`src/rtl/fx3_slavefifo_pkg.sv`:
```
// Constants shared by the FX3 slave-FIFO reader and its capture path.
package fx3_slavefifo_pkg;

  localparam int unsigned FX3_DATA_W          = 32;
  localparam int unsigned FX3_RD_LATENCY      = 2;
  localparam logic [1:0]  FX3_ADDR_STREAM_OUT = 2'b11;

endpackage

```
`src/rtl/slavefifo_rx_buf.sv`:
```
// Generic first-word-fall-through circular buffer with occupancy and overrun report.
module slavefifo_rx_buf #(
  parameter int unsigned Width = 32,
  parameter int unsigned Depth = 16
) (
  input  logic                     clk_i,
  input  logic                     rst_ni,
  input  logic                     wr_en_i,
  input  logic [Width-1:0]         wr_data_i,
  input  logic                     rd_en_i,
  output logic [Width-1:0]         rd_data_o,
  output logic                     rd_valid_o,
  output logic [$clog2(Depth):0]   level_o,
  output logic                     full_o,
  output logic                     drop_o
);

  localparam int unsigned AddrW = $clog2(Depth);
  localparam int unsigned PtrW  = AddrW + 1;

  logic [Width-1:0] mem_q [Depth];
  logic [PtrW-1:0]  wr_ptr_q, wr_ptr_d;
  logic [PtrW-1:0]  rd_ptr_q, rd_ptr_d;
  logic [PtrW-1:0]  level;
  logic             empty, full, push, pop;

  // Extra pointer bit distinguishes full from empty when the indices match.
  assign level = wr_ptr_q - rd_ptr_q;
  assign empty = (level == '0);
  assign full  = (level == PtrW'(Depth));

  assign pop  = rd_en_i & ~empty;
  assign push = wr_en_i & (~full | pop);

  always_comb begin
    wr_ptr_d = wr_ptr_q;
    rd_ptr_d = rd_ptr_q;
    if (push) wr_ptr_d = wr_ptr_q + 1'b1;
    if (pop)  rd_ptr_d = rd_ptr_q + 1'b1;
  end

  always_ff @(posedge clk_i or negedge rst_ni) begin
    if (!rst_ni) begin
      wr_ptr_q <= '0;
      rd_ptr_q <= '0;
    end else begin
      wr_ptr_q <= wr_ptr_d;
      rd_ptr_q <= rd_ptr_d;
    end
  end

  // Storage is intentionally not reset; pointers alone define validity.
  always_ff @(posedge clk_i) begin
    if (push) mem_q[wr_ptr_q[AddrW-1:0]] <= wr_data_i;
  end

  assign rd_data_o  = mem_q[rd_ptr_q[AddrW-1:0]];
  assign rd_valid_o = ~empty;
  assign level_o    = level;
  assign full_o     = full;
  assign drop_o     = wr_en_i & full & ~pop;

endmodule

```
`src/rtl/slavefifo_stream_out_capture.sv`:
```
// FX3 stream-OUT capture: delays SLRD# by the read latency, buffers words, drives hold/overflow.
module slavefifo_stream_out_capture
  import fx3_slavefifo_pkg::*;
#(
  parameter int unsigned DATA_W      = FX3_DATA_W,
  parameter int unsigned RD_LATENCY  = FX3_RD_LATENCY,
  parameter int unsigned DEPTH       = 16,
  parameter int unsigned HOLD_MARGIN = RD_LATENCY + 2
) (
  input  logic                      clk,
  input  logic                      reset_,
  input  logic                      slrd_,
  input  logic [DATA_W-1:0]         fdata,
  output logic                      hold,
  output logic [DATA_W-1:0]         m_data,
  output logic                      m_valid,
  input  logic                      m_ready,
  output logic [$clog2(DEPTH):0]    level,
  output logic                      overflow
);

  localparam int unsigned LvlW = $clog2(DEPTH) + 1;
  localparam int unsigned SumW = LvlW + 3;
  localparam logic [SumW-1:0] HoldThresh = SumW'(DEPTH - HOLD_MARGIN);

  logic [RD_LATENCY-1:0] rd_pipe_q, rd_pipe_d;
  logic                  cap_en;
  logic                  hold_q, hold_d;
  logic                  overflow_q, overflow_d;
  logic                  buf_full, buf_drop;
  logic [LvlW-1:0]       buf_level;
  logic [SumW-1:0]       occ_sum;

  always_comb begin
    rd_pipe_d    = rd_pipe_q << 1;
    rd_pipe_d[0] = ~slrd_;
  end

  assign cap_en = rd_pipe_q[RD_LATENCY-1];

  slavefifo_rx_buf #(
    .Width (DATA_W),
    .Depth (DEPTH)
  ) u_rx_buf (
    .clk_i      (clk),
    .rst_ni     (reset_),
    .wr_en_i    (cap_en),
    .wr_data_i  (fdata),
    .rd_en_i    (m_ready),
    .rd_data_o  (m_data),
    .rd_valid_o (m_valid),
    .level_o    (buf_level),
    .full_o     (buf_full),
    .drop_o     (buf_drop)
  );

  // Worst-case occupancy: stored words plus every read still in the latency pipe.
  always_comb begin
    occ_sum = SumW'(buf_level) + SumW'(cap_en);
    for (int unsigned i = 0; i < RD_LATENCY; i++) begin
      occ_sum = occ_sum + SumW'(rd_pipe_q[i]);
    end
    hold_d     = (occ_sum >= HoldThresh);
    overflow_d = overflow_q | buf_drop;
  end

  always_ff @(posedge clk or negedge reset_) begin
    if (!reset_) begin
      rd_pipe_q  <= '0;
      hold_q     <= 1'b0;
      overflow_q <= 1'b0;
    end else begin
      rd_pipe_q  <= rd_pipe_d;
      hold_q     <= hold_d;
      overflow_q <= overflow_d;
    end
  end

  assign hold     = hold_q;
  assign overflow = overflow_q;
  assign level    = buf_level;

endmodule

```
`config.mk`:
```
export PLATFORM = ihp-sg13g2
export DESIGN_NAME = slavefifo_stream_out_capture
export DESIGN_NICKNAME = d
export VERILOG_FILES = /design/src/rtl/fx3_slavefifo_pkg.sv /design/src/rtl/slavefifo_rx_buf.sv /design/src/rtl/slavefifo_stream_out_capture.sv
export SDC_FILE = /design/constraint.sdc
export NUM_CORES = 1
export LEC_CHECK = 0
export ABC_CLOCK_PERIOD_IN_PS = 2800
export BUFFER_PORTS_ARGS = -buffer_cell sg13g2_buf_4
export CAP_MARGIN = 20
export CORE_UTILIZATION = 55
export DETAILED_ROUTE_END_ITERATION = 12
export PLACE_DENSITY = 0.83
export SYNTH_ARGS = -nofsm -noshare
export SYNTH_HDL_FRONTEND = slang
export SYNTH_HIERARCHICAL = 1
export SYNTH_SLANG_ARGS = --single-unit
export TNS_END_PERCENT = 100
```
`constraint.sdc`:
```
create_clock -name clk -period 2.8 [get_ports clk]
set_clock_uncertainty 0.1 [all_clocks]
set_input_delay 0.56 -clock clk [delete_from_list [all_inputs] [get_ports clk]]
set_output_delay 0.56 -clock clk [all_outputs]
set_load 0.005 [all_outputs]
```
`ihp-sg13g2_excerpts/config.mk`:
```
# Excerpt of ihp-sg13g2/config.mk
# A value set with ?= is a default, which the design's own settings replace.
export DONT_USE_CELLS += \
sg13g2_lgcp_1 \
sg13g2_sighold \
sg13g2_slgcp_1 \
sg13g2_dfrbp_2
export IO_PLACER_V ?= Metal2
export IO_PLACER_H ?= Metal3
export CORE_MARGIN ?= 17.5
export PLACE_DENSITY ?= 0.65
export MIN_ROUTING_LAYER    ?= Metal2
export MAX_ROUTING_LAYER    ?= Metal5
```
`ihp-sg13g2_excerpts/tech.lef`:
```
# Excerpt of ihp-sg13g2/lef/sg13g2_tech.lef
LAYER Metal1
  TYPE ROUTING ;
  DIRECTION HORIZONTAL ;
  PITCH 0.42 ;
  WIDTH 0.16 ;
END Metal1
LAYER Metal2
  TYPE ROUTING ;
  DIRECTION VERTICAL ;
  PITCH 0.48 ;
  WIDTH 0.20 ;
END Metal2
LAYER Metal3
  TYPE ROUTING ;
  DIRECTION HORIZONTAL ;
  PITCH 0.42 ;
  WIDTH 0.20 ;
END Metal3
LAYER Metal4
  TYPE ROUTING ;
  DIRECTION VERTICAL ;
  PITCH 0.48 ;
  WIDTH 0.20 ;
END Metal4
LAYER Metal5
  TYPE ROUTING ;
  DIRECTION HORIZONTAL ;
  PITCH 0.42 ;
  WIDTH 0.20 ;
END Metal5
# Excerpt of ihp-sg13g2/lef/sg13g2_stdcell.lef
SITE CoreSite
  CLASS CORE ;
  SIZE 0.48 BY 3.78 ;
END CoreSite
```
`ihp-sg13g2_excerpts/setRC.tcl`:
```
# Excerpt of ihp-sg13g2/setRC.tcl
# kohm/um and pF/um, for estimates until the routed wires are extracted.
set_layer_rc -layer Metal2 -resistance 2.53519E-03 -capacitance 1.69121E-04
set_layer_rc -layer Metal3 -resistance 1.54329E-03 -capacitance 1.82832E-04
set_layer_rc -layer Metal4 -resistance 6.31424E-04 -capacitance 1.66454E-04
set_layer_rc -layer Metal5 -resistance 6.84051E-04 -capacitance 8.57431E-05
set_wire_rc -signal -resistance 2.07259E-03 -capacitance 1.73072E-04
set_wire_rc -clock -resistance 2.48603E-03 -capacitance 1.44812E-04
```
`ihp-sg13g2_excerpts/cells.lib`:
```
/* An excerpt, not the whole library; the values are those that the flow read. It holds, for a
   selection of cell families, the type with the most instances after synthesis (run 1). Some cells
   of the worst setup path after layout (run 1) are included. Some of that path's arcs have their
   delay table, in full. Of an arc's conditions, only those that set its delay on the path are kept.
   Other cells, attributes and tables are omitted. */
/* ihp-sg13g2/lib/sg13g2_stdcell_typ_1p20V_25C.lib */
library (sg13g2_stdcell_typ_1p20V_25C) {
  delay_model : table_lookup;
  capacitive_load_unit (1,pf);
  leakage_power_unit : "1pW";
  time_unit : "1ns";
  voltage_unit : "1V";
  input_threshold_pct_fall : 50;
  input_threshold_pct_rise : 50;
  nom_temperature : 25;
  nom_voltage : 1.2;
  output_threshold_pct_fall : 50;
  output_threshold_pct_rise : 50;
  slew_lower_threshold_pct_fall : 20;
  slew_lower_threshold_pct_rise : 20;
  slew_upper_threshold_pct_fall : 80;
  slew_upper_threshold_pct_rise : 80;
  operating_conditions (sg13g2_stdcell_typ_1p20V_25C) {
    process : 1;
    temperature : 25;
    voltage : 1.2;
  }
  lu_table_template (TIMING_DELAY_7x7ds1) {
    variable_1 : input_net_transition;
    variable_2 : total_output_net_capacitance;
  }
  cell (sg13g2_buf_16) {
    area : 45.36;
    cell_leakage_power : 1385.39;
    pin (X) {
      direction : "output";
      function : "A";
      max_capacitance : 4.8;
    }
    pin (A) {
      direction : "input";
      capacitance : 0.0170499;
      rise_capacitance : 0.0173358;
      fall_capacitance : 0.016764;
    }
  }
  cell (sg13g2_buf_4) {
    area : 14.5152;
    pin (X) {
      direction : "output";
      function : "A";
      max_capacitance : 1.2;
      timing () {
        related_pin : "A";
        timing_sense : positive_unate;
        timing_type : combinational;
        cell_rise (TIMING_DELAY_7x7ds1) {
          index_1 ("0.0186, 0.0966, 0.174, 0.3294, 0.6408, 1.263, 2.5074");
          index_2 ("0.001, 0.0936, 0.156, 0.2592, 0.432, 0.72, 1.2");
          values ( \
            "0.0708627, 0.146472, 0.190494, 0.262318, 0.382614, 0.582578, 0.915767", \
            "0.112562, 0.189354, 0.233147, 0.305124, 0.425221, 0.625319, 0.958699", \
            "0.142069, 0.221334, 0.264958, 0.336668, 0.456993, 0.657009, 0.989728", \
            "0.186016, 0.270647, 0.313167, 0.384914, 0.504516, 0.704125, 1.03711", \
            "0.250398, 0.343617, 0.387176, 0.458528, 0.576566, 0.774763, 1.10751", \
            "0.343592, 0.452729, 0.497676, 0.567669, 0.685707, 0.882699, 1.21466", \
            "0.476174, 0.609273, 0.659483, 0.731131, 0.84833, 1.04444, 1.3752" \
          );
        }
      }
    }
    pin (A) {
      direction : "input";
      capacitance : 0.00370215;
      rise_capacitance : 0.0038592;
      fall_capacitance : 0.00354511;
    }
  }
  cell (sg13g2_dfrbpq_1) {
    area : 48.9888;
    cell_leakage_power : 510.516;
    pin (Q) {
      direction : "output";
      function : "IQ";
      max_capacitance : 0.3;
    }
    pin (CLK) {
      direction : "input";
      capacitance : 0.00276968;
      rise_capacitance : 0.00296935;
      fall_capacitance : 0.00253673;
    }
    pin (D) {
      direction : "input";
      capacitance : 0.00141962;
      rise_capacitance : 0.00140953;
      fall_capacitance : 0.00142972;
    }
    pin (RESET_B) {
      direction : "input";
      capacitance : 0.00508666;
      rise_capacitance : 0.00509659;
      fall_capacitance : 0.00507838;
    }
    ff (IQ,IQN) {
      clear : "RESET_B'";
      clocked_on : "CLK";
      next_state : "D";
    }
  }
  cell (sg13g2_mux2_1) {
    area : 18.144;
    cell_leakage_power : 246.339;
    pin (X) {
      direction : "output";
      function : "(!S*A0)+(S*A1)";
      max_capacitance : 0.3;
    }
    pin (A0) {
      direction : "input";
      capacitance : 0.00278055;
      rise_capacitance : 0.00282301;
      fall_capacitance : 0.00273808;
    }
    pin (A1) {
      direction : "input";
      capacitance : 0.00288461;
      rise_capacitance : 0.0029269;
      fall_capacitance : 0.00284232;
    }
    pin (S) {
      direction : "input";
      capacitance : 0.00505031;
      rise_capacitance : 0.00509659;
      fall_capacitance : 0.00500403;
    }
  }
  cell (sg13g2_mux4_1) {
    area : 38.1024;
    pin (X) {
      direction : "output";
      function : "(A0*(!S0*!S1))+(A1*(S0*!S1))+(A2*(!S0*S1))+(A3*(S0*S1))";
      max_capacitance : 0.3;
      timing () {
        related_pin : "S0";
        timing_sense : negative_unate;
        timing_type : combinational;
        when : "(A2 * !A3 * S1)";
        cell_fall (TIMING_DELAY_7x7ds1) {
          index_1 ("0.0186, 0.0966, 0.174, 0.3294, 0.6408, 1.263, 2.5074");
          index_2 ("0.001, 0.0234, 0.039, 0.0648, 0.108, 0.18, 0.3");
          values ( \
            "0.194835, 0.275779, 0.316005, 0.376246, 0.473544, 0.633285, 0.898353", \
            "0.234428, 0.315231, 0.355565, 0.416041, 0.513167, 0.672991, 0.938279", \
            "0.259685, 0.3404, 0.380296, 0.440952, 0.538142, 0.697789, 0.963171", \
            "0.296848, 0.377372, 0.417106, 0.477745, 0.574825, 0.734406, 0.999884", \
            "0.352369, 0.433161, 0.472763, 0.533236, 0.630368, 0.789764, 1.05485", \
            "0.432988, 0.514317, 0.554269, 0.61458, 0.711835, 0.871289, 1.13639", \
            "0.545097, 0.628162, 0.66899, 0.729649, 0.827378, 0.987331, 1.25271" \
          );
        }
      }
    }
    pin (A0) {
      direction : "input";
      capacitance : 0.0027824;
      rise_capacitance : 0.00282588;
      fall_capacitance : 0.00273892;
    }
    pin (A1) {
      direction : "input";
      capacitance : 0.00275974;
      rise_capacitance : 0.00280055;
      fall_capacitance : 0.00271894;
    }
    pin (A2) {
      direction : "input";
      capacitance : 0.00278105;
      rise_capacitance : 0.0028228;
      fall_capacitance : 0.0027393;
    }
    pin (A3) {
      direction : "input";
      capacitance : 0.00284281;
      rise_capacitance : 0.00288339;
      fall_capacitance : 0.00280222;
    }
    pin (S0) {
      direction : "input";
      capacitance : 0.00824878;
      rise_capacitance : 0.00983066;
      fall_capacitance : 0.0066669;
    }
    pin (S1) {
      direction : "input";
      capacitance : 0.00501805;
      rise_capacitance : 0.0050733;
      fall_capacitance : 0.0049628;
    }
  }
  cell (sg13g2_o21ai_1) {
    area : 9.072;
    pin (Y) {
      direction : "output";
      function : "!((A1+A2)*B1)";
      max_capacitance : 0.3;
      timing () {
        related_pin : "B1";
        timing_sense : negative_unate;
        timing_type : combinational;
        when : "(!A1 * A2)";
        cell_fall (TIMING_DELAY_7x7ds1) {
          index_1 ("0.0186, 0.0966, 0.174, 0.3294, 0.6408, 1.263, 2.5074");
          index_2 ("0.001, 0.0234, 0.039, 0.0648, 0.108, 0.18, 0.3");
          values ( \
            "0.0305325, 0.125421, 0.189685, 0.295857, 0.473533, 0.769475, 1.2627", \
            "0.0513187, 0.164905, 0.230136, 0.336448, 0.514298, 0.81075, 1.30396", \
            "0.0623565, 0.198658, 0.268314, 0.376429, 0.554242, 0.850408, 1.34397", \
            "0.0764785, 0.250706, 0.332275, 0.450627, 0.633447, 0.929889, 1.42266", \
            "0.0946925, 0.325776, 0.429484, 0.57201, 0.778373, 1.08925, 1.58432", \
            "0.116567, 0.429012, 0.565673, 0.750947, 1.00547, 1.36629, 1.89842", \
            "0.139551, 0.558188, 0.747135, 0.995308, 1.33004, 1.78661, 2.42144" \
          );
        }
      }
    }
    pin (A1) {
      direction : "input";
      capacitance : 0.00337155;
      rise_capacitance : 0.00346418;
      fall_capacitance : 0.00327892;
    }
    pin (A2) {
      direction : "input";
      capacitance : 0.0033406;
      rise_capacitance : 0.00352754;
      fall_capacitance : 0.00315366;
    }
    pin (B1) {
      direction : "input";
      capacitance : 0.00320963;
      rise_capacitance : 0.00329962;
      fall_capacitance : 0.00311964;
    }
  }
}
```
# The excerpt's cells in the synthesized netlist (run 1)
# synth_cell_usage
lib_cell	n	area_um2
mux2_1	532	9652.6
dfrbpq_1	526	25768.1
mux4_1	140	5334.3
buf_16	49	2222.6
buf_4	34	493.5
o21ai_1	26	235.9
other types (31)	315	3612.5
total	1622	47319.6

# Cell delays on the worst setup path of the routed design (run 1)
# Extracted parasitics: loads include the wires, and delays are computed at the effective capacitance, not at the whole load.
# layout_path_start
path_type	flip-flop to output port
launch_clock_arrival_ns	0.3221
# layout_arcs
lib_cell	pins	edge_in_out	wire_delay_in_ns	in_slew_ns	load_pF	arc_delay_ns
dfrbpq_1	CLK->Q	rise->rise	0.0000	0.0243	0.0474	0.2906
buf_4	A->X	rise->rise	0.0010	0.1968	0.0618	0.2000
buf_1	A->X	rise->rise	0.0018	0.0808	0.1029	0.3618
mux4_1	S0->X	rise->fall	0.0026	0.4208	0.0096	0.3442
mux2_1	A1->X	fall->fall	0.0001	0.0646	0.0103	0.1470
nand2_1	B->Y	fall->rise	0.0001	0.0552	0.0053	0.0523
o21ai_1	B1->Y	rise->fall	0.0000	0.0633	0.0266	0.1607
buf_4	A->X	fall->fall	0.0012	0.1944	0.0078	0.1341
# layout_capture
arrival_ns	2.0198
t_required_ns	2.1400
setup_slack_ns	0.1202

==> flow_metrics.env, run 1 <==
export IMPL_run_status="complete, but fails checks"
export IMPL_violations="max-fanout violations"
export IMPL_critPathRequiredTime_ns=2.14
export IMPL_fin_ws_ns=0.120
export IMPL_cts_clk_slew_worst_paths_ns=0.02
export IMPL_tns_ns=0
export IMPL_netlist_area_um2=47300
export IMPL_hold_violations=0
export IMPL_yosysWarningCount=4
export IMPL_post_cts_setup_buffer_count=0
export IMPL_num_rows=77
export IMPL_cts_sinks=526
export IMPL_peakVddDrop_mv=20.3
export IMPL_core_area_um2=85200
export IMPL_die_w_um=328
export IMPL_grt_overflow_total=0
export IMPL_max_slew_margin_rel_pct=80.5
export IMPL_internal_power_mw=26.4
export IMPL_final_setup_viol_count=0
export IMPL_gp_congestion=0.462
export IMPL_syn_inst=1621
export IMPL_switching_share_pct=22.4
export IMPL_postCtsHoldBufs=0
export IMPL_vias=14670
export IMPL_rsz0062_at_grt="false"
export IMPL_wl_mm=82.8
export IMPL_cp_slowest_cell="buf_1"
export IMPL_grt_pass1_vias=15957
export IMPL_p_clk_share_pct=21.6
export IMPL_hold_path_class="reg2reg"
export IMPL_synth_avg_cell_area_um2=29.2
export IMPL_drt_iter0_markers=816
export IMPL_cts_tree="done"
export IMPL_path_class="reg2out"
export IMPL_ff2ff_path_depth=8
export IMPL_max_stage_delay_ns=0.36
export IMPL_fill_cells=3609
export IMPL_path_cells="buf_4 > buf_1 > mux4_1 > mux2_1 > nand2_1 > o21ai_1 > buf_4"
export IMPL_final_core_util_pct=63.7
export IMPL_max_cap_viol_count=0
export IMPL_ios=76
export IMPL_num_antenna_cells=0
export IMPL_dp_slack_ns=0.498
export IMPL_clk_latency_ns=0.32
export IMPL_dieArea_um2=108000
export IMPL_nWellTaps=0
export IMPL_switching_power_mw=7.64
export IMPL_root_buffer="buf_16"
export IMPL_cts_buffers_inserted=83
export IMPL_dpl_hpwl_mm=59.1
export IMPL_htree_levels=4
export IMPL_seq_area_um2=25800
export IMPL_place_area_um2=49800
export IMPL_viasPerCell=6.26
export IMPL_whs_path_depth=0
export IMPL_final_area_um2=54300
export IMPL_fin_crit_ns=2.68
export IMPL_worstMarginPinSlew_ns=0.489
export IMPL_nets=2365
export IMPL_crit_path_max_fanout=8
export IMPL_initial_utilization_pct=55.5
export IMPL_grt_usage_pct=9.98
export IMPL_p_leak_nw=2410
export IMPL_combinationalPowerShare_pct=29.2
export IMPL_max_freq_ghz=0.373
export IMPL_drc=0
export IMPL_area_growth_syn_to_layout_pct=14.7
export IMPL_fin_crit_sh_pct=95.7
export IMPL_cp_start_kind="register"
export IMPL_multi_input_area_um2=17200
export IMPL_seqPwrFrac_pct=49.2
export IMPL_clockBufferDepth=3
export IMPL_antenna_found_initial=0
export IMPL_drv_slew=0
export IMPL_fanout_violations=1
export IMPL_io_buffers=75
export IMPL_grt_pass1_wl_mm=125
export IMPL_wl_per_cell_um=35.4
export IMPL_ant_nets=0
export IMPL_timing_critical_path_mode_cell="buf_4"
export IMPL_final_common_cell="mux2_1"
export IMPL_p_per_area_nw_per_um2=628
export IMPL_cp_arrival_ns=2.02
export IMPL_final_cell_mix="mux2_1, dfrbpq_1, tiehi"
export IMPL_crit_path_end_kind="primary output"
export IMPL_drive_above_1_share_pct=11.4
export IMPL_die_h_um=328
export IMPL_dr_pass1_iters=5
export IMPL_grt_max_degree=17
[worst paths after layout]
| kind | start | to | slack [ns] |
|---|---|---|---|
| max | u_rx_buf/rd_ptr_q[0] | m_data[21] | 0.12 |
| min | rd_pipe_q[0] | rd_pipe_q[1] | 0.11 |
| max reg2reg | u_rx_buf/rd_ptr_q[2] | u_rx_buf/mem_q[9][3] | 0.44 |
| min reg2reg | rd_pipe_q[0] | rd_pipe_q[1] | 0.11 |
| max in group asynchronous | reset_ | u_rx_buf/rd_ptr_q[2] | 2.02 |
| min in group asynchronous | reset_ | u_rx_buf/wr_ptr_q[2] | 0.34 |
[cell type report]
type	instances	share of cell area [%]
repair buffers	309	5.81
clock inverters	1	0.0134
flip-flops and latches	526	47.5
inverters	9	0.0903
clock buffers	97	8.11
multi-input cells	888	31.6
tie cells	512	6.85
[power by group through the flow]
stage	clock (mW)	combinational [mW]	sequential [mW]
floorplan	0	8.04	16.2
global placement	0	9.69	16.6
detailed placement	0	9.85	16.8
CTS	7.37	10.0	16.8
global route	7.63	10.7	17.0
finish	7.36	9.94	16.8
[per-stage QoR]
stage | std cells | hold slack [ns] | power (mW)
floorplan | 2132 | 0.0919 | 24.2
global placement | 2244 | 0.0995 | 26.3
detailed placement | 2244 | 0.0999 | 26.7
CTS | 2342 | 0.107 | 34.1
global route | 2342 | 0.112 | 35.3
finish | 2342 | 0.106 | 34.1
[routing by layer]
metal | routed length (µm) | global-route usage [%]
Metal2 | 44000 | 24.6
Metal3 | 36500 | 15.9
Metal4 | 2230 | 0.189
Metal5 | 43 | 0
[flip-flops by register name, indices dropped and copies added, names as in the netlist]
signal / cells
overflow: 1
u_rx_buf/rd_ptr_q: 5
hold: 1
u_rx_buf/mem_q: 512
rd_pipe_q: 2
u_rx_buf/wr_ptr_q: 5
[timing repair]
item / 4_1_cts / 5_1_grt
gates resized for setup: 0 / 1
setup endpoints to repair: 0 / 1
hold endpoints to repair: 0 / 0
[worst max-delay path, delay by kind of cell (launching register included)]
family                 cells  cell delay, ns
buffers and inverters      3            0.69
multiplexers               2            0.49
flip-flops                 1            0.29
AO/OA/AOI/OAI              1            0.16
AND/OR/NAND/NOR            1            0.05
Power figures use the tool's default switching activity.
==> run 2: changes to the inputs <==
- REMOVE_ABC_BUFFERS: not set -> 1
==> run 2 against run 1 <==
Compared with the run above:
- the run still ends with max-fanout violations unresolved
- combinational power fell by 2%
- critical path depth unchanged
- global-route usage decreased by 0.093 points
- utilization down 0.29 points
- setup slack improved by 0.037 ns
- total power decreased by 0.27%
- sequential cell count is the same
- via count down 0.98%
- sequential power is essentially flat
- worst hold slack better by 0.00079 ns
- cell count down 0.26%
- sequential share of layout area is 0.22 points higher
- critical path type unchanged
- critical endpoint is now m_data[25]
- highest routed layer unchanged
==> flow_metrics.env, run 2 (same netlist as run 1, synthesis figures left out) <==
export IMPL_dr_pass1_iters=6
export IMPL_worstMarginPinSlew_ns=0.406
export IMPL_multi_input_area_um2=17200
export IMPL_die_h_um=328
export IMPL_htree_levels=4
export IMPL_drt_iter0_markers=808
export IMPL_fin_crit_sh_pct=94.4
export IMPL_path_buf_inv=3
export IMPL_gp_congestion=0.463
export IMPL_antenna_found_initial=0
export IMPL_post_cts_setup_buffer_count=0
export IMPL_final_setup_viol_count=0
export IMPL_final_common_cell="mux2_1"
export IMPL_dpl_hpwl_mm=59.3
export IMPL_run_status="complete, but fails checks"
export IMPL_seq_area_um2=25800
export IMPL_largest_register_ffs=512
export IMPL_combinationalPowerShare_pct=28.8
export IMPL_metal2_length_mm=44.1
export IMPL_ff2ff_path_depth=8
export IMPL_timing_critical_path_mode_cell="buf_1"
export IMPL_cp_slowest_cell="buf_1"
export IMPL_io_buffers=75
export IMPL_grt_pass1_vias=15834
export IMPL_violations="max-fanout violations"
export IMPL_grt_overflow_total=0
export IMPL_vias=14526
export IMPL_initial_utilization_pct=55.5
export IMPL_root_buffer="buf_16"
export IMPL_max_freq_ghz=0.378
export IMPL_nets=2359
export IMPL_seqPwrFrac_pct=49.5
export IMPL_max_slew_margin_rel_pct=83.8
export IMPL_path_cells="buf_1 > buf_1 > mux4_1 > and2_1 > a21oi_1 > o21ai_1 > buf_4"
export IMPL_p_per_area_nw_per_um2=629
export IMPL_max_stage_delay_ns=0.32
export IMPL_hold_path_class="reg2reg"
export IMPL_internal_power_mw=26.4
export IMPL_drc=0
export IMPL_wl_per_cell_um=35.1
export IMPL_viasPerCell=6.22
export IMPL_cts_sinks=526
export IMPL_cts_tree="done"
export IMPL_p_leak_nw=2410
export IMPL_rsz0062_at_grt="false"
export IMPL_drive_above_1_share_pct=10.9
export IMPL_crit_path_max_fanout=8
export IMPL_grt_usage_pct=9.89
export IMPL_total_power_mw=34.0
export IMPL_crit_path_end_kind="primary output"
export IMPL_grt_pass1_wl_mm=124
export IMPL_path_depth=7
export IMPL_fanout_violations=1
export IMPL_drv_slew=0
export IMPL_cp_start_kind="register"
export IMPL_placed_cells=2238
export IMPL_path_delay_family="buffers and inverters"
export IMPL_hold_slack_ns=0.107
export IMPL_fin_crit_ns=2.64
export IMPL_wl_metal4_mm=1.39
export IMPL_clk_latency_ns=0.33
export IMPL_core_area_um2=85200
export IMPL_ant_nets=0
export IMPL_max_cap_viol_count=0
export IMPL_final_cell_mix="mux2_1, dfrbpq_1, tiehi"
export IMPL_whs_path_depth=0
export IMPL_p_clk_share_pct=21.7
export IMPL_num_rows=77
export IMPL_ios=76
export IMPL_dieArea_um2=108000
export IMPL_route_metal3_wl_mm=36.4
export IMPL_peakVddDrop_mv=13.2
export IMPL_wl_mm=81.9
export IMPL_grt_max_degree=17
export IMPL_critPathRequiredTime_ns=2.14
export IMPL_cts_clk_slew_worst_paths_ns=0.02
export IMPL_nWellTaps=0
export IMPL_cp_arrival_ns=1.98
export IMPL_cts_buffers_inserted=83
export IMPL_num_antenna_cells=0
export IMPL_clockBufferDepth=3
export IMPL_hold_violations=0
export IMPL_fill_cells=3646
export IMPL_switching_power_mw=7.61
export IMPL_area_growth_syn_to_layout_pct=14.2
export IMPL_die_w_um=328
export IMPL_instances_no_fill=2336
export IMPL_path_class="reg2out"
export IMPL_switching_share_pct=22.4
-- run 2: changes by cell type in the layout (fill, tap and decap cells not counted), sizes merged --
cell,change
buf,-6
-- run 2: area by class of cell --
cell class                      instances  area share (%)
Multi-Input combinational cell        888            31.8
Tie cell                              512            6.88
Clock inverter                          1          0.0134
Timing Repair Buffer                  303            5.38
Inverter                                9          0.0907
Sequential cell                       526            47.7
Clock buffer                           97            8.15
-- run 2: final timing paths --
path,from,to,slack [ns]
max,u_rx_buf/rd_ptr_q[2],m_data[25],0.16
max reg2reg,u_rx_buf/rd_ptr_q[3],u_rx_buf/mem_q[2][1],0.32
min in group asynchronous,reset_,u_rx_buf/rd_ptr_q[2],0.35
min reg2reg,rd_pipe_q[0],rd_pipe_q[1],0.11
min,rd_pipe_q[0],rd_pipe_q[1],0.11
max in group asynchronous,reset_,u_rx_buf/wr_ptr_q[3],1.95
-- run 2: per-stage QoR --
step	area, µm²	utilization [%]	TNS [ns]	setup WS, ns
after detailed placement	49600	58.2	0	0.304
after CTS	54000	63.4	0	0.0777
after global routing	54000	63.4	0	0.00514
after global placement	49600	58.2	0	0.315
after floorplan	46700	-	-2146.74	-3.96
final	54000	63.4	0	0.157
-- run 2: power groups by stage --
stage,clock [mW],combinational [mW],sequential [mW]
2_1_floorplan,0,7.49,16.7
3_3_place_gp,0,9.54,16.7
3_5_place_dp,0,9.73,16.9
4_1_cts,7.39,9.85,16.8
5_1_grt,7.66,10.5,17.1
6_report,7.38,9.79,16.8
-- run 2: what timing repair did --
item,CTS,global route
hold buffers,0,0
resized for setup,0,4
setup endpoints to repair,0,5
-- run 2: per-layer routing --
layer | track usage (%) | part of all wire [%] | vias up
Metal1 | - | - | 7399
Metal2 | 24.6 | 54 | 6878
Metal3 | 15.7 | 44 | 247
Metal4 | 0 | 1.7 | 2
Metal5 | 0 | 0.0012 | -
==> run 3: changes to the inputs <==
- ABC_AREA: not set -> 1
- CORE_UTILIZATION: 55 -> 30
- PLACE_DENSITY: 0.83 -> 0.53
- RECOVER_POWER: not set -> 100
==> run 3 against run 2 <==
Compared with the run above:
- the flow still finishes with violations (max-fanout violations)
- setup slack improved by 0.070 ns
- register-to-register slack worse by 0.05 ns
- non-clock buffer count grew 165
- area after synthesis grew 11%
- via count is 54% higher
- critical path type unchanged
- critical endpoint is now m_data[0]
==> flow_metrics.env, run 3 <==
export IMPL_cp_start_kind="register"
export IMPL_drc=0
export IMPL_crit_path_end_kind="primary output"
export IMPL_worstMarginPinSlew_ns=0.571
export IMPL_drive_above_1_share_pct=14.9
export IMPL_io_buffers=75
export IMPL_antenna_found_initial=2
export IMPL_p_per_area_nw_per_um2=564
export IMPL_num_antenna_cells=0
export IMPL_largest_register_ffs=512
export IMPL_fanout_violations=1
export IMPL_final_common_cell="nand2_1"
export IMPL_grt_pass1_wl_mm=189
export IMPL_cts_tree="done"
export IMPL_peakVddDrop_mv=30.8
export IMPL_area_growth_syn_to_layout_pct=11.8
export IMPL_nets=4035
export IMPL_yosysWarningCount=4
export IMPL_switching_power_mw=9.39
export IMPL_postCtsHoldBufs=0
export IMPL_r2r_end="u_rx_buf/mem_q[7][22]"
export IMPL_max_freq_ghz=0.389
export IMPL_crit_path_max_fanout=8
export IMPL_cts_buffers_inserted=83
export IMPL_tns_ns=0
export IMPL_dr_pass1_iters=5
export IMPL_routed_top_layer="Metal5"
export IMPL_combinationalPowerShare_pct=28.6
export IMPL_gp_congestion=0.452
export IMPL_netlist_area_um2=52500
export IMPL_max_slew_margin_rel_pct=77.2
export IMPL_hold_path_class="reg2reg"
export IMPL_wl_per_cell_um=32.7
export IMPL_hold_path_end="rd_pipe_q[1]"
export IMPL_whs_path_depth=0
export IMPL_fin_crit_ns=2.57
export IMPL_fin_crit_sh_pct=91.9
export IMPL_grt_max_degree=17
export IMPL_dieArea_um2=205000
export IMPL_violations="max-fanout violations"
export IMPL_die_h_um=453
export IMPL_metal2_length_mm=65.6
export IMPL_fill_cells=11471
export IMPL_final_cell_mix="nand2_1, dfrbpq_1, tiehi"
export IMPL_dpl_hpwl_mm=98.4
export IMPL_drt_iter0_markers=1128
export IMPL_hp_start="rd_pipe_q[0]"
export IMPL_hold_violations=0
export IMPL_grt_pass1_vias=23290
export IMPL_grt_overflow_total=0
export IMPL_root_buffer="buf_16"
export IMPL_total_power_mw=33.1
export IMPL_nWellTaps=0
export IMPL_worst_r2r_setup_slack_ns=0.27
export IMPL_p_clk_share_pct=22.8
export IMPL_seqPwrFrac_pct=48.5
export IMPL_internal_power_mw=23.7
export IMPL_clockBufferDepth=3
export IMPL_htree_levels=4
export IMPL_switching_share_pct=28.4
export IMPL_wl_mm=131
export IMPL_wl_metal4_mm=3.07
export IMPL_synth_avg_cell_area_um2=16.2
export IMPL_die_w_um=453
export IMPL_run_status="complete, but fails checks"
export IMPL_viasPerCell=5.57
export IMPL_grt_usage_pct=8.27
export IMPL_num_rows=110
export IMPL_post_cts_setup_buffer_count=0
export IMPL_p_leak_nw=7450
export IMPL_ios=76
export IMPL_clk_latency_ns=0.34
export IMPL_ff2ff_path_depth=14
export IMPL_cp_arrival_ns=1.91
export IMPL_final_core_util_pct=33.8
export IMPL_path_class="reg2out"
export IMPL_ant_nets=0
export IMPL_initial_utilization_pct=30.2
export IMPL_cts_sinks=526
export IMPL_cts_clk_slew_worst_paths_ns=0.02
export IMPL_critPathRequiredTime_ns=2.14
export IMPL_core_area_um2=174000
export IMPL_dp_slack_ns=0.315
export IMPL_vias=22364
export IMPL_r2r_start="u_rx_buf/rd_ptr_q[2]"
export IMPL_final_setup_viol_count=0
export IMPL_max_cap_viol_count=0
export IMPL_route_metal3_wl_mm=62.6
export IMPL_drv_slew=0
export IMPL_fin_ws_ns=0.228
export IMPL_hold_slack_ns=0.116
export IMPL_rsz0062_at_grt="false"
export IMPL_syn_inst=3244
==> run 3: area by class of cell <==
cell class,instances,area [µm²],share of cell area (%)
inverter,36,247,0.421
clock buffer,97,4400,7.50
tie,512,3720,6.33
timing repair buffer,468,4150,7.08
clock inverter,1,7.26,0.0124
multi-input combinational,2372,20400,34.7
sequential,526,25800,43.9
==> run 3: layer usage <==
layer / global-route usage [%] / vias to the layer above
Metal1: - / 11710
Metal2: 18.8 / 10320
Metal3: 14.5 / 330
Metal4: 0.125 / 4
Metal5: 0 / -
==> run 3: how the worst max path moves through the flow <==
stage                              start                     to  depth (start not counted)
detailed placement  u_rx_buf/rd_ptr_q[1]             m_data[20]                         10
floorplan           u_rx_buf/rd_ptr_q[0]              m_data[1]                          5
global route        u_rx_buf/rd_ptr_q[1]             m_data[22]                         11
finish              u_rx_buf/rd_ptr_q[0]              m_data[0]                         10
global placement    u_rx_buf/rd_ptr_q[2]  u_rx_buf/mem_q[5][18]                         14
CTS                 u_rx_buf/rd_ptr_q[0]             m_data[13]                         11
==> run 3: stage by stage <==
stage,cells,instance area [µm²]
global route,4012,58700
detailed placement,3914,54900
floorplan,3446,50600
finish,4012,58700
global placement,3914,54900
CTS,4012,59300
==> run 3: critical path, cell delays in order (launching register included) <==
cell and delay (ns):
dfrbpq_2 0.25, buf_2 0.16, buf_2 0.18, buf_1 0.20
buf_1 0.22, nand2b_1 0.11, nand3_1 0.06, a21oi_1 0.08
nor3_1 0.15, nor2_1 0.08, buf_4 0.08
==> run 3: what timing repair did <==
item,4_1_cts,5_1_grt
pin swaps,0,0
resized for setup,3,19
setup endpoints to repair,7,31
==> run 3: power groups by stage <==
stage | combinational (mW) | sequential, mW | clock (mW)
after floorplan | 5.80 | 15.9 | 0
final | 9.47 | 16.1 | 7.55
after global routing | 10.7 | 16.3 | 7.90
after global placement | 9.63 | 16.1 | 0
after detailed placement | 9.71 | 16.1 | 0
after CTS | 9.76 | 16.1 | 7.60
